**config.mk**
```make
export PLATFORM = ihp-sg13g2
export DESIGN_NAME = deshiftreg
export DESIGN_NICKNAME = d
export VERILOG_FILES = /design/src/rtl/deshiftreg.sv
export SDC_FILE = /design/constraint.sdc
export NUM_CORES = 1
export LEC_CHECK = 0
export ABC_AREA = 0
export BUFFER_PORTS_ARGS = -buffer_cell sg13g2_buf_2
export CAP_MARGIN = 20
export CORE_UTILIZATION = 30
export CTS_CLUSTER_DIAMETER = 100
export DETAILED_ROUTE_END_ITERATION = 12
export GPL_TIMING_DRIVEN = 0
export HOLD_SLACK_MARGIN = 0.08
export SLEW_MARGIN = 20
export SYNTH_ARGS = -nofsm -noshare
export SYNTH_HDL_FRONTEND = slang
export SYNTH_SLANG_ARGS = --single-unit
```
**constraint.sdc**
```tcl
create_clock -name clock_in -period 2.6 [get_ports clock_in]
set_input_delay 0.52 -clock clock_in [delete_from_list [all_inputs] [get_ports clock_in]]
set_output_delay 0.52 -clock clock_in [all_outputs]
set_load 0.05 [all_outputs]
```
**src/rtl/deshiftreg.sv**
```systemverilog
// Serial-to-parallel deserializer with a one-word output holder.
// A word appears one cycle after its last bit; with no ack, the next completed word is dropped and overrun_out is set.
module deshiftreg #(
    parameter int WIDTH = 8,
    parameter bit LEFT  = 1'b1
) (
    input  logic                           clock_in,
    input  logic                           reset_in,
    input  logic                           shift_in,
    input  logic                           bit_in,
    input  logic                           clear_in,
    input  logic                           ack_in,
    output logic [WIDTH-1:0]               data_out,
    output logic                           valid_out,
    output logic [$clog2(WIDTH+1)-1:0]     count_out,
    output logic                           overrun_out
);

    localparam int CW = $clog2(WIDTH + 1);
    localparam logic [CW-1:0] LAST_CNT = CW'(WIDTH - 1);

    typedef enum logic {EMPTY = 1'b0, FULL = 1'b1} state_t;

    state_t           state, state_nxt;
    logic [WIDTH-1:0] sr, sr_nxt, sr_shift;
    logic [CW-1:0]    cnt, cnt_nxt;
    logic [WIDTH-1:0] data, data_nxt;
    logic             overrun, overrun_nxt;
    logic             done;

    // The incoming bit is always the one inserted at the entry end of the register.
    always_comb begin
        if (LEFT) begin
            sr_shift = {sr[WIDTH-2:0], bit_in};
        end else begin
            sr_shift = {bit_in, sr[WIDTH-1:1]};
        end
        done = shift_in && (cnt == LAST_CNT);
    end

    always_comb begin
        sr_nxt      = sr;
        cnt_nxt     = cnt;
        state_nxt   = state;
        data_nxt    = data;
        overrun_nxt = overrun;
        if (clear_in) begin
            sr_nxt      = '0;
            cnt_nxt     = '0;
            state_nxt   = EMPTY;
            overrun_nxt = 1'b0;
        end else begin
            if (done) begin
                sr_nxt  = '0;
                cnt_nxt = '0;
            end else if (shift_in) begin
                sr_nxt  = sr_shift;
                cnt_nxt = cnt + CW'(1);
            end
            case (state)
                EMPTY: begin
                    if (done) begin
                        data_nxt  = sr_shift;
                        state_nxt = FULL;
                    end
                end
                FULL: begin
                    if (done && ack_in) begin
                        data_nxt = sr_shift;
                    end else if (done) begin
                        overrun_nxt = 1'b1;
                    end else if (ack_in) begin
                        state_nxt = EMPTY;
                    end
                end
                default: state_nxt = EMPTY;
            endcase
        end
    end

    always_ff @(posedge clock_in) begin
        if (reset_in) begin
            sr      <= '0;
            cnt     <= '0;
            state   <= EMPTY;
            data    <= '0;
            overrun <= 1'b0;
        end else begin
            sr      <= sr_nxt;
            cnt     <= cnt_nxt;
            state   <= state_nxt;
            data    <= data_nxt;
            overrun <= overrun_nxt;
        end
    end

    assign data_out    = data;
    assign valid_out   = (state == FULL);
    assign count_out   = cnt;
    assign overrun_out = overrun;

endmodule

```
* Word level (Yosys, flattened, before mapping)
Index checks and enable logic that the tools add are counted.
** Storage, ports and cells
- Flip-flop bits (word level) :: 21
- Input port bits :: 6
- Logic and storage cells :: 26
- Output and inout bits :: 14
** Cells by class
- Bitwise gates (word level) :: 3
- Reduce and logical (&&, ||, !) cells :: 6
- Eq/ne operators :: 3
- Multiplexer cells :: 8
- Add/subtract/negate cells :: 1
** Operator list (number)
- $mux 8 :: 2
- $pmux 8 s2 :: 1
- $reduce_and 3->1 :: 2
- $add 4x1->4 const B :: 1
- $eq 4x3->1 const B :: 1
- $mux 1 :: 4
- $not 1->1 :: 3
- $reduce_or 3->1 :: 1
- $logic_and 1x1->1 :: 2
- $ne 2x1->1 const B :: 1
- $ne 2x2->1 const B :: 1
- $pmux 1 s2 :: 1
- $reduce_or 2->1 :: 1

* Longest topological paths before layout
Gate-level depths: netlist (run 1).
- Depth after elaboration :: 5
- Gate-level depth with buffers :: 6

* Worst setup path after synthesis (run 1)
Ideal clock, no wire load.
- Path kind :: input -> register
- Start point :: input shift_in
- End point :: register data[0] (netlist: data_out[0])
- Setup time :: 0.122 ns
- Data arrival time :: 1.292 ns
- Stages :: 4
- Data required time :: 2.478 ns
- Slack :: 1.186 ns
- Buffers on the path :: 1
- Path through :: buf_8 nand4_1 nor4_2 mux2_1
** On the way
- Word-level cells in the longest chain between the ends :: 4
- Elaborated cells on any way between the ends :: 5
- Classes of those cells :: eq/ne (2); reduce/logical (3)
** Ends and longest elaborated chain
- start: declaration :: line 9 : input logic shift_in,
- $logic_and 1x1->1 (*) :: line 38 : done = shift_in && (cnt == LAST_CNT);
- $logic_and 1x1->1 :: line 68 : if (done && ack_in) begin
- $ne 2x1->1 (no source line)
- $reduce_and 3->1 (no source line) (*)
- end signal: assignment :: line 92 : data <= data_nxt;
- end: declaration :: line 27 : logic [WIDTH-1:0] data, data_nxt;
Mark *: on every way between the ends. The rest lies on a longest branch, timed or not.
A chain may end at the register's enable or synchronous reset.

* Final worst setup path (run 1)
- Start point :: input shift_in
- End point :: register data[1] (netlist: data_out[1])
The elaborated chain is that of the path after synthesis.

==> results of run 1 <==
-- cell type report --
class / count / area [um2] / share of cell area
Buffer: 6 / 59.9 / 0.0274
Clock buffer: 5 / 72.6 / 0.0332
Clock inverter: 3 / 16.3 / 0.00746
Inverter: 2 / 10.9 / 0.00498
Multi-Input combinational cell: 64 / 671 / 0.307
Sequential cell: 21 / 1030 / 0.470
Tie cell: 21 / 152 / 0.0697
Timing Repair Buffer: 20 / 176 / 0.0804
-- registers in the layout, summed over array words and instances (netlist names) --
signal / flops
valid_out: 1
data_out: 8
sr: 7
count_out: 4
overrun_out: 1
-- critical path: stages --
cell	delay [ns]
buf_8	0.05
buf_1	0.15
nand4_1	0.17
nor4_2	0.43
mux2_1	0.25
-- power by group through the flow --
stage               registers (mW)  clock network (mW)  logic (mW)
global route                 0.438               0.166      0.0242
CTS                          0.439               0.153      0.0211
floorplan                    0.446                   0      0.0132
global placement             0.444                   0      0.0196
finish                       0.439               0.149      0.0214
detailed placement           0.444                   0      0.0211
-- worst paths after layout --
kind                     start          end  slack [ns]  cells past startpoint
setup / recovery      shift_in  data_out[1]        1.10                      5
hold / removal     overrun_out  overrun_out        0.30                      2
setup reg to reg  count_out[1]  data_out[1]        1.40                      3
hold reg to reg    overrun_out  overrun_out        0.30                      2
-- synth_stat cells --
cell type	number	area [um2]
dfrbpq_1	21	1030
a21o_1	1	12.7
nand4_1	1	10.9
nor2_1	11	79.8
nor2b_1	24	218
nand2_1	1	7.26
buf_1	5	36.3
a21oi_1	9	81.6
inv_1	2	10.9
and4_1	1	14.5
buf_8	1	23.6
mux2_1	8	145
xor2_1	2	29.0
tiehi	1	7.26
nand3_1	2	18.1
xnor2_1	1	14.5
nor4_2	1	21.8
or2_1	1	9.07
nor3_1	1	9.07
-- metrics by stage --
step	instance area, um2	setup WS (ns)
2_1_floorplan	1920	1.19
3_3_place_gp	2080	1.05
3_5_place_dp	2100	0.869
4_1_cts	2190	1.07
5_1_grt	2190	1.02
6_report	2190	1.10
-- cells by family (layout without fill, tap and decap cells) --
logic type,Yosys count,after routing,synth area share
AOI/OAI and AO/OA,10,10,0.0531
xor gates and xnor gates,3,3,0.0245
buffers and inverters,8,36,0.0398
DFF,21,21,0.579
muxes,8,8,0.0816
other,1,21,0.00408
and+or+nand+nor,43,43,0.218
-- layout by cell type, fill, tap and decap left out, drive strengths merged --
cell type,n
xnor2,1
nor2b,24
nor4,1
nor3,1
and4,1
nand4,1
nand2,1
nand3,2
xor2,2
a21oi,9
inv,5
or2,1
mux2,8
a21o,1
nor2,11
buf,31
dfrbpq,21
tiehi,21
-- routing by layer --
metal	wire, um	up-vias
Metal5	0	-
Metal4	0	0
Metal1	-	399
Metal3	1100	0
Metal2	1530	289
==> results.tsv, run 1 <==
stage	metric	value	unit
route	DRC errors left	0	
route	drt first pass iters	4	
route	final WL	2630	um
finish	Final Core Density	0.399	
power_and_ir_drop	P_int	519	uW
timing	Relative slew margins	0.810	
timing	max-fanout violation count	0	
setup_path	CP Data Arrival Time	1.58	ns
finish	area grow syn2layout	23.1	%
timing	Worst Clk Skew	0.00533	ns
clock_network	CTS HTree Levels	2	
yosys	Synth Register Bits	21	
place	Placed Cells	134	
clock_network	Sink Count	21	
clock_network	CTS tree	done	
grt	GRT overflow	0	
grt	initial antenna violation count	0	
grt	grt Metal3 use	0.0528	
setup_path	CP required	2.67	ns
power_and_ir_drop	Sw Ratio	0.148	
yosys	Mean Syn Cell Area	18.9	um2
setup_path	CP Max Fanout	8	
route	Iteration-0 DRC Markers	16	
floorplan	core area	5480	um2
timing	Setup TNS	0	ns
floorplan	area of the die	12500	um2
power_and_ir_drop	total power	609	uW
finish	Ant. Diodes	0	
grt	busiest metal layer after global routing	Metal2	
yosys	sequential area share after synthesis	0.579	
route	Via density	4.85	
run	Max-Cap Viols	0	
floorplan	Initial Utilization	0.324	
timing	WHS	0.296	ns
timing	Setup-failing EPs final	0	
route	DR vias	688	
clock_network	CTS hold repair buffers	0	
floorplan	Die H	112	um
power_and_ir_drop	power share of the sequential group	0.720	
grt	vias in the first global route	760	
timing	Slew @ Worst Pin	0.478	ns
setup_path	CP Class	in2reg	
power_and_ir_drop	Max VDD drop	0.000790	V
place	Port Buffers	17	
timing	Hold Fails Final Rpt	0	
floorplan	tapcell count	0	
yosys	Post-Synthesis Cell Area	1780	um2
grt	largest net degree at the start of global routing	9	
floorplan	FP Rows	19	
floorplan	chip width	112	um
power_and_ir_drop	Clock power frac	0.245	
power_and_ir_drop	Gate power share	0.035	
timing	RSZ-0062 raised after global routing	no	
power_and_ir_drop	NetSw	89.9	uW
finish	share of cells above drive strength 1	0.169	
power_and_ir_drop	Leak	212	nW
yosys	Mapped Cells	94	
yosys	Ys Warns	1	
clock_network	worst skew pair latency	0.19	ns
floorplan	# IOs	20	
setup_path	CP endpoint kind	flip-flop	
outcome	status	finished clean	
place	routability cong.	0.448	
finish	Finished Layout Cells	142	
finish	fin nets	147	
grt	first-pass GRT wire length	4490	um
clock_network	Root Driver	buf_4	
setup_path	nature of the critical path startpoint	input port	
min_path	Hold Path Class	reg2reg	
timing	Tcrit/Tclk final	0.578	
finish	FILL cells	355	
clock_network	Max clock buf depth	2	
timing	min Tclk post-route	1.50	ns
clock_network	Clock transition at path regs	0.04	ns
route	post-route ant nets	0	
grt	Metal2 Track Usage GR	0.0828	
power_and_ir_drop	PwrDens	279	nW/um2
grt	GRT Total Usage	0.0330	
grt	Metal4 Use GR	0	
clock_network	Num CTS Buffers	5	
timing	Max Freq	0.665	GHz
place	DPL Wire Length	2080	um
yosys	Synth cell types	19	
timing	Slew Viols, Final	0	
clock_network	CTS resizes	0	
route	WL/cell	18.5	um
clock_network	post-CTS setup buffer count	0	
Power figures use the tool's default switching activity.
==> run 2, diff against run 1 <==
--- a/config.mk
+++ b/config.mk
@@ -5,7 +5,7 @@
 export SDC_FILE = /design/constraint.sdc
 export NUM_CORES = 1
 export LEC_CHECK = 0
-export ABC_AREA = 0
+export ABC_AREA = 1
 export BUFFER_PORTS_ARGS = -buffer_cell sg13g2_buf_2
 export CAP_MARGIN = 20
 export CORE_UTILIZATION = 30
==> constraint.sdc (replaced) <==
create_clock -name clock_in -period 1.3 [get_ports clock_in]
set_input_delay 0.26 -clock clock_in [delete_from_list [all_inputs] [get_ports clock_in]]
set_output_delay 0.26 -clock clock_in [all_outputs]
set_load 0.05 [all_outputs]
==> results.tsv, run 2 <==
stage	metric	value	unit	change
outcome	status	finished clean		
timing	Slew Viols, Final	0		unchanged
grt	GRT overflow	0		unchanged
clock_network	Clock transition at path regs	0.04	ns	about the same
floorplan	Die H	112	um	+0.14%
place	DPL Wire Length	2260	um	+8.4%
floorplan	area of the die	12600	um2	+0.29%
place	pre-CTS WS	0.143	ns	-0.726 ns
setup_path	Most Frequent Cell on Critical Path	nand3_1		
setup_path	nature of the critical path startpoint	flip-flop		
floorplan	chip width	112	um	+0.14%
setup_path	Max stage delay cell, worst path	dfrbpq_1		
clock_network	CTS resizes	0		unchanged
timing	RSZ-0062 raised after global routing	no		
place	Placed Area	2120	um2	+0.78%
setup_path	WP buf/inv	2		unchanged
route	Iteration-0 DRC Markers	44		+28
route	wire length on Metal4	6	um	+6 um
setup_path	CP Data Arrival Time	1.12	ns	-0.46 ns
clock_network	CTS tree	done		
power_and_ir_drop	Gate power share	0.035		about the same
route	WL/cell	17.3	um	-6.6%
setup_path	CP Max Fanout	8		unchanged
route	final WL	2820	um	+7.2%
timing	max-fanout violation count	0		unchanged
grt	first-pass GRT wire length	4590	um	+2.4%
finish	share of cells above drive strength 1	0.184		+0.0150
timing	Worst Clk Skew	0.00378	ns	-0.00155 ns
route	DR vias	757		+10%
yosys	Mapped Cells	114		+21%
yosys	Ys Warns	1		unchanged
grt	vias in the first global route	837		+10%
power_and_ir_drop	NetSw	181	uW	+100%
floorplan	# IOs	20		unchanged
timing	Setup TNS	0	ns	unchanged
yosys	dominant cell by count in the synthesized netlist	dfrbpq_1		
clock_network	Max clock buf depth	2		unchanged
timing	min Tclk post-route	1.04	ns	
power_and_ir_drop	PwrDens	552	nW/um2	+98%
floorplan	core area	5810	um2	+5.9%
route	DRT Metal2 WL	1650	um	+7.4%
yosys	Mean Syn Cell Area	15.7	um2	-17%
yosys	Synth cell types	16		-3
yosys	most frequent cells after synthesis	dfrbpq_1 (21), nor2_1 (19), inv_1 (15), nand2_1 (11)		
setup_path	Reg2Reg Setup Slack	0.26	ns	-1.14 ns
timing	Max Freq	0.958	GHz	
min_path	Hold Path Class	in2reg		
route	Via density	4.64		-4.1%
setup_path	Slowest Stage Delay on Critical Path	0.21	ns	-0.22 ns
setup_path	CP required	1.38	ns	-1.29 ns
finish	FILL cells	391		+10%
power_and_ir_drop	power share of the sequential group	0.720		about the same
power_and_ir_drop	Leak	229	nW	+8.1%
finish	Ant. Diodes	0		unchanged
grt	GRT Total Usage	0.0349		+0.00193
route	post-route ant nets	0		unchanged
finish	Finished Layout Cells	163		+15%
route	DRC errors left	0		unchanged
timing	post-route setup slack	0.256	ns	-0.841 ns
yosys	top_reg_cell synth	dfrbpq_1		
finish	area grow syn2layout	23.5	%	
clock_network	post-CTS setup buffer count	0		unchanged
clock_network	CTS hold repair buffers	0		unchanged
timing	Slew @ Worst Pin	0.152	ns	-0.326 ns
clock_network	Num CTS Buffers	5		unchanged
setup_path	CP Class	reg2reg		
power_and_ir_drop	Sw Ratio	0.148		+0.000639
yosys	biggest area consumer among synthesized cells	dfrbpq_1		
route	Metal3 wire length	1170	um	+6.5%
run	Max-Cap Viols	0		unchanged
finish	most frequent cells in the layout	dfrbpq_1 (21), tiehi (21), nor2_1 (19)		
power_and_ir_drop	Clock power frac	0.245		about the same
place	routability cong.	0.473		+5.7%
yosys	Area contributors post-synth	dfrbpq_1 (58%), nor2_1 (7.7%), a21oi_1 (4.6%)		
clock_network	Root Driver	buf_4		
yosys	Yosys top cell area share	0.576		-0.00235
floorplan	FP Rows	20		+1
yosys	sequential area share after synthesis	0.576		-0.00235
clock_network	CTS HTree Levels	2		unchanged
place	Port Buffers	18		+1
finish	Design Area, Final	2200	um2	+0.75%
timing	Relative slew margins	0.940		+0.130
yosys	Synth Register Bits	21		unchanged
grt	initial antenna violation count	0		unchanged
power_and_ir_drop	P_int	1.04	mW	+100%
power_and_ir_drop	Max VDD drop	0.00209	V	+160%
timing	Tcrit/Tclk final	0.803		
timing	Hold Fails Final Rpt	0		unchanged
grt	largest net degree at the start of global routing	9		unchanged
yosys	Post-Synthesis Cell Area	1790	um2	+0.41%
finish	fin nets	168		+14%
setup_path	Crit path max-delay family	simple AND/OR/NAND/NOR gates		
place	Placed Cells	155		+16%
floorplan	tapcell count	0		unchanged
clock_network	Sink Count	21		unchanged
setup_path	CP endpoint kind	flip-flop		
floorplan	Initial Utilization	0.308		-0.0169
timing	Setup-failing EPs final	0		unchanged
setup_path	ordered list of cells on the worst path	nand3_1 > nor2_2 > buf_4 > buf_1 > nand3_1 > nand2_1 > nor2b_1		
route	drt first pass iters	4		unchanged
clock_network	worst skew pair latency	0.19	ns	about the same
finish	Largest register FFs	8		unchanged
## run 2: changes by cell type in the layout (fill, tap and decap cells not counted), moves of 3 or more
cell,delta
nor3_1,+3
nand2b_1,+8
nand2_1,+10
nor2b_1,-15
nor2_1,+8
nand3_1,+7
buf_1,-4
inv_1,+13
mux2_1,-8
## run 2: per-stage QoR
stage                     power (mW)  hold slack, ns  utilization
after floorplan                0.917           0.288            -
after global placement         0.928           0.276        0.361
after detailed placement       0.930           0.285        0.364
after CTS                       1.23           0.265        0.380
after global routing            1.26           0.267        0.380
final                           1.22           0.269        0.380
## run 2: cell type report
| class | count | area [um2] | share of cell area |
|---|---|---|---|
| tie cells | 21 | 152 | 0.0691 |
| plain buffers | 3 | 45.4 | 0.0206 |
| multi-input cells | 73 | 615 | 0.279 |
| flip-flops and latches | 21 | 1030 | 0.467 |
| repair buffers | 21 | 185 | 0.0840 |
| clock inverters | 3 | 16.3 | 0.00741 |
| clock buffers | 5 | 72.6 | 0.0329 |
| inverters | 16 | 88.9 | 0.0403 |
## run 2: logic make-up after synthesis
kind of cell	Yosys count	share of synthesized area
buffers and inverters	19	0.0752
other	1	0.00407
AND/OR/NAND/NOR	64	0.299
AO/OA/AOI/OAI	9	0.0457
flip-flops	21	0.576
## run 2: power groups by stage
| stage | Clock [mW] | Combinational (mW) | Sequential, mW |
|---|---|---|---|
| after detailed placement | 0 | 0.0421 | 0.888 |
| after CTS | 0.310 | 0.0422 | 0.876 |
| final | 0.298 | 0.0430 | 0.877 |
| after floorplan | 0 | 0.0263 | 0.891 |
| after global placement | 0 | 0.0404 | 0.888 |
| after global routing | 0.335 | 0.0492 | 0.875 |
## run 2: per-layer routing
layer	track usage	share of wire	vias up
Metal5	0	0	-
Metal4	0	0.0021	0
Metal3	0.0534	0.41	4
Metal2	0.0909	0.58	309
Metal1	-	-	444
## run 2: worst reg2reg max path: cells and delay by family (launching register included)
family	cells	stage delay, ns
flops	1	0.21
simple gates	5	0.45
buf+inv	2	0.27
## run 2: worst paths after layout
check,start,end,cells after the start
setup / recovery,count_out[1],data_out[2],7
hold / removal,bit_in,sr[0],3
setup reg to reg,count_out[1],data_out[2],7
hold reg to reg,overrun_out,overrun_out,2
==> run 3, diff against run 2 <==
--- a/config.mk
+++ b/config.mk
@@ -5,7 +5,7 @@
 export SDC_FILE = /design/constraint.sdc
 export NUM_CORES = 1
 export LEC_CHECK = 0
-export ABC_AREA = 1
+export ABC_AREA = 0
 export BUFFER_PORTS_ARGS = -buffer_cell sg13g2_buf_2
 export CAP_MARGIN = 20
 export CORE_UTILIZATION = 30
==> constraint.sdc (replaced) <==
create_clock -name clock_in -period 0.89 [get_ports clock_in]
set_input_delay 0.178 -clock clock_in [delete_from_list [all_inputs] [get_ports clock_in]]
set_output_delay 0.178 -clock clock_in [all_outputs]
set_load 0.05 [all_outputs]
==> results.tsv, run 3 (same netlist as run 1, synthesis figures left out) <==
stage	metric	value	unit	change
outcome	status	complete, but fails checks		
outcome	failing checks	negative setup slack		
setup_path	Crit path max-delay family	simple AND/OR/NAND/NOR gates		
route	post-route ant nets	0		unchanged
timing	Slew @ Worst Pin	0.162	ns	+0.00997 ns
power_and_ir_drop	Clock power frac	0.241		-0.004
timing	post-route setup slack	-0.0152	ns	-0.271 ns
finish	share of cells above drive strength 1	0.216		+0.0322
setup_path	WP buf/inv	1		-1
finish	Ant. Diodes	0		unchanged
floorplan	area of the die	12500	um2	-0.29%
power_and_ir_drop	Max VDD drop	0.00153	V	-27%
route	Iteration-0 DRC Markers	71		+61%
clock_network	CTS HTree Levels	2		unchanged
clock_network	CTS tree	done		
timing	Hold Fails Final Rpt	0		unchanged
floorplan	FP Rows	19		-5.0%
setup_path	CP required	0.96	ns	-0.42 ns
timing	Tcrit/Tclk final	1.02		+0.214
place	Port Buffers	17		-1
timing	WHS	0.184	ns	-0.0845 ns
floorplan	Die H	112	um	-0.14%
timing	Max Freq	1.10	GHz	+15%
setup_path	CP Data Arrival Time	0.98	ns	-0.14 ns
finish	Design Area, Final	2260	um2	+2.6%
power_and_ir_drop	Leak	209	nW	-8.9%
grt	GRT overflow	0		unchanged
finish	area grow syn2layout	27.1	%	
floorplan	core area	5480	um2	-5.6%
grt	largest net degree at the start of global routing	9		unchanged
finish	most frequent cells in the layout	nor2b_1 (24), tiehi (21), buf_2 (20)		
power_and_ir_drop	NetSw	257	uW	+42%
timing	Worst Clk Skew	0.00359	ns	-0.000190 ns
floorplan	# IOs	20		unchanged
route	WL/cell	19.2	um	+11%
finish	fin nets	153		-8.9%
setup_path	Slowest Stage Delay on Critical Path	0.19	ns	-0.02 ns
timing	max-fanout violation count	0		unchanged
power_and_ir_drop	Sw Ratio	0.144		-0.00375
timing	RSZ-0062 raised after global routing	yes		
grt	initial antenna violation count	0		unchanged
clock_network	Num CTS Buffers	5		unchanged
setup_path	Reg2Reg Setup Slack	-0.02	ns	-0.27 ns
finish	FILL cells	351		-10%
route	drt first pass iters	3		-1
setup_path	CP Max Fanout	8		unchanged
grt	vias in the first global route	772		-7.8%
timing	Slew Viols, Final	0		unchanged
floorplan	tapcell count	0		unchanged
route	DRC errors left	0		unchanged
grt	GRT Total Usage	0.0349		about the same
clock_network	Clock transition at path regs	0.04	ns	about the same
finish	most common cell after layout, fill and taps aside	nor2b_1		
setup_path	ordered list of cells on the worst path	nand4_1 > nor4_2 > buf_8 > mux2_1		
clock_network	worst skew pair latency	0.19	ns	about the same
power_and_ir_drop	Gate power share	0.038		+0.003
grt	first-pass GRT wire length	4620	um	+0.63%
route	final WL	2840	um	+0.50%
timing	Relative slew margins	0.936		-0.00398
power_and_ir_drop	PwrDens	786	nW/um2	+42%
timing	Setup-failing EPs final	8		+8
clock_network	Sink Count	21		unchanged
timing	min Tclk post-route	0.905	ns	-0.139 ns
setup_path	Max stage delay cell, worst path	dfrbpq_2		
min_path	Hold Path Class	in2reg		
clock_network	CTS hold repair buffers	0		unchanged
route	Via density	4.87		+4.9%
place	Placed Area	2110	um2	-0.43%
place	DPL Wire Length	2180	um	-3.5%
setup_path	CP Class	reg2reg		
place	routability cong.	0.438		-7.3%
power_and_ir_drop	power share of the sequential group	0.721		about the same
clock_network	Root Driver	buf_4		
finish	Largest register FFs	8		unchanged
floorplan	chip width	112	um	-0.14%
run	Max-Cap Viols	0		unchanged
clock_network	Max clock buf depth	2		unchanged
route	DR vias	721		-4.8%
setup_path	CP endpoint kind	flip-flop		
floorplan	Initial Utilization	0.324		+0.0169
power_and_ir_drop	P_int	1.52	mW	+47%
setup_path	nature of the critical path startpoint	flip-flop		
## run 3: layer usage
metal / wire, um / GRT usage
Metal2: 1690 / 0.0939
Metal3: 1130 / 0.0510
Metal4: 22 / 0
Metal5: 0 / 0
## run 3: per-stage QoR
step / power [mW] / TNS [ns] / cells / utilization / setup slack [ns]
3_3_place_gp: 1.36 / -3.23 / 131 / 0.380 / -0.331
2_1_floorplan: 1.34 / -2.01 / 114 / - / -0.251
4_1_cts: 1.79 / -0.0636 / 147 / 0.411 / -0.0148
5_1_grt: 1.84 / -0.512 / 148 / 0.412 / -0.0678
6_report: 1.78 / -0.0821 / 148 / 0.412 / -0.0152
3_5_place_dp: 1.36 / -4.82 / 134 / 0.384 / -0.497
## run 3: power by group through the flow
stage / Clock [mW] / Combinational [mW] / Sequential [mW]
after floorplan: 0 / 0.0390 / 1.30
after global placement: 0 / 0.0575 / 1.30
after detailed placement: 0 / 0.0615 / 1.30
after CTS: 0.443 / 0.0672 / 1.28
after global routing: 0.485 / 0.0749 / 1.28
final: 0.428 / 0.0671 / 1.28
## run 3: worst paths after layout
kind	startpoint	end	cells past startpoint
max reg2reg	count_out[0]	data_out[2]	4
max	count_out[0]	data_out[2]	4
min	bit_in	sr[0]	3
min reg2reg	overrun_out	overrun_out	2
## run 3: what timing repair did
| item | CTS | global route |
|---|---|---|
| setup endpoints to repair | 8 | 15 |
| gates cloned | 0 | 0 |
| endpoints found under the hold margin | 0 | 0 |
| pin swaps | 2 | 1 |
| gates resized for setup | 1 | 1 |
| setup buffers | 5 | 2 |
## run 3: final cells by class
class                   count  area (um2)  share of cell area
clock buffers               5        72.6              0.0321
tie cells                  21         152              0.0674
inverters                   2        10.9             0.00482
multi-input cells          64         673               0.298
plain buffers               5        52.6              0.0233
repair buffers             27         249               0.110
flip-flops and latches     21        1030               0.457
clock inverters             3        16.3             0.00722
## run 3: worst min-delay path, cell delays in order
cell and delay (ns):
buf_2 0.06, a21oi_1 0.07, nor2_1 0.03
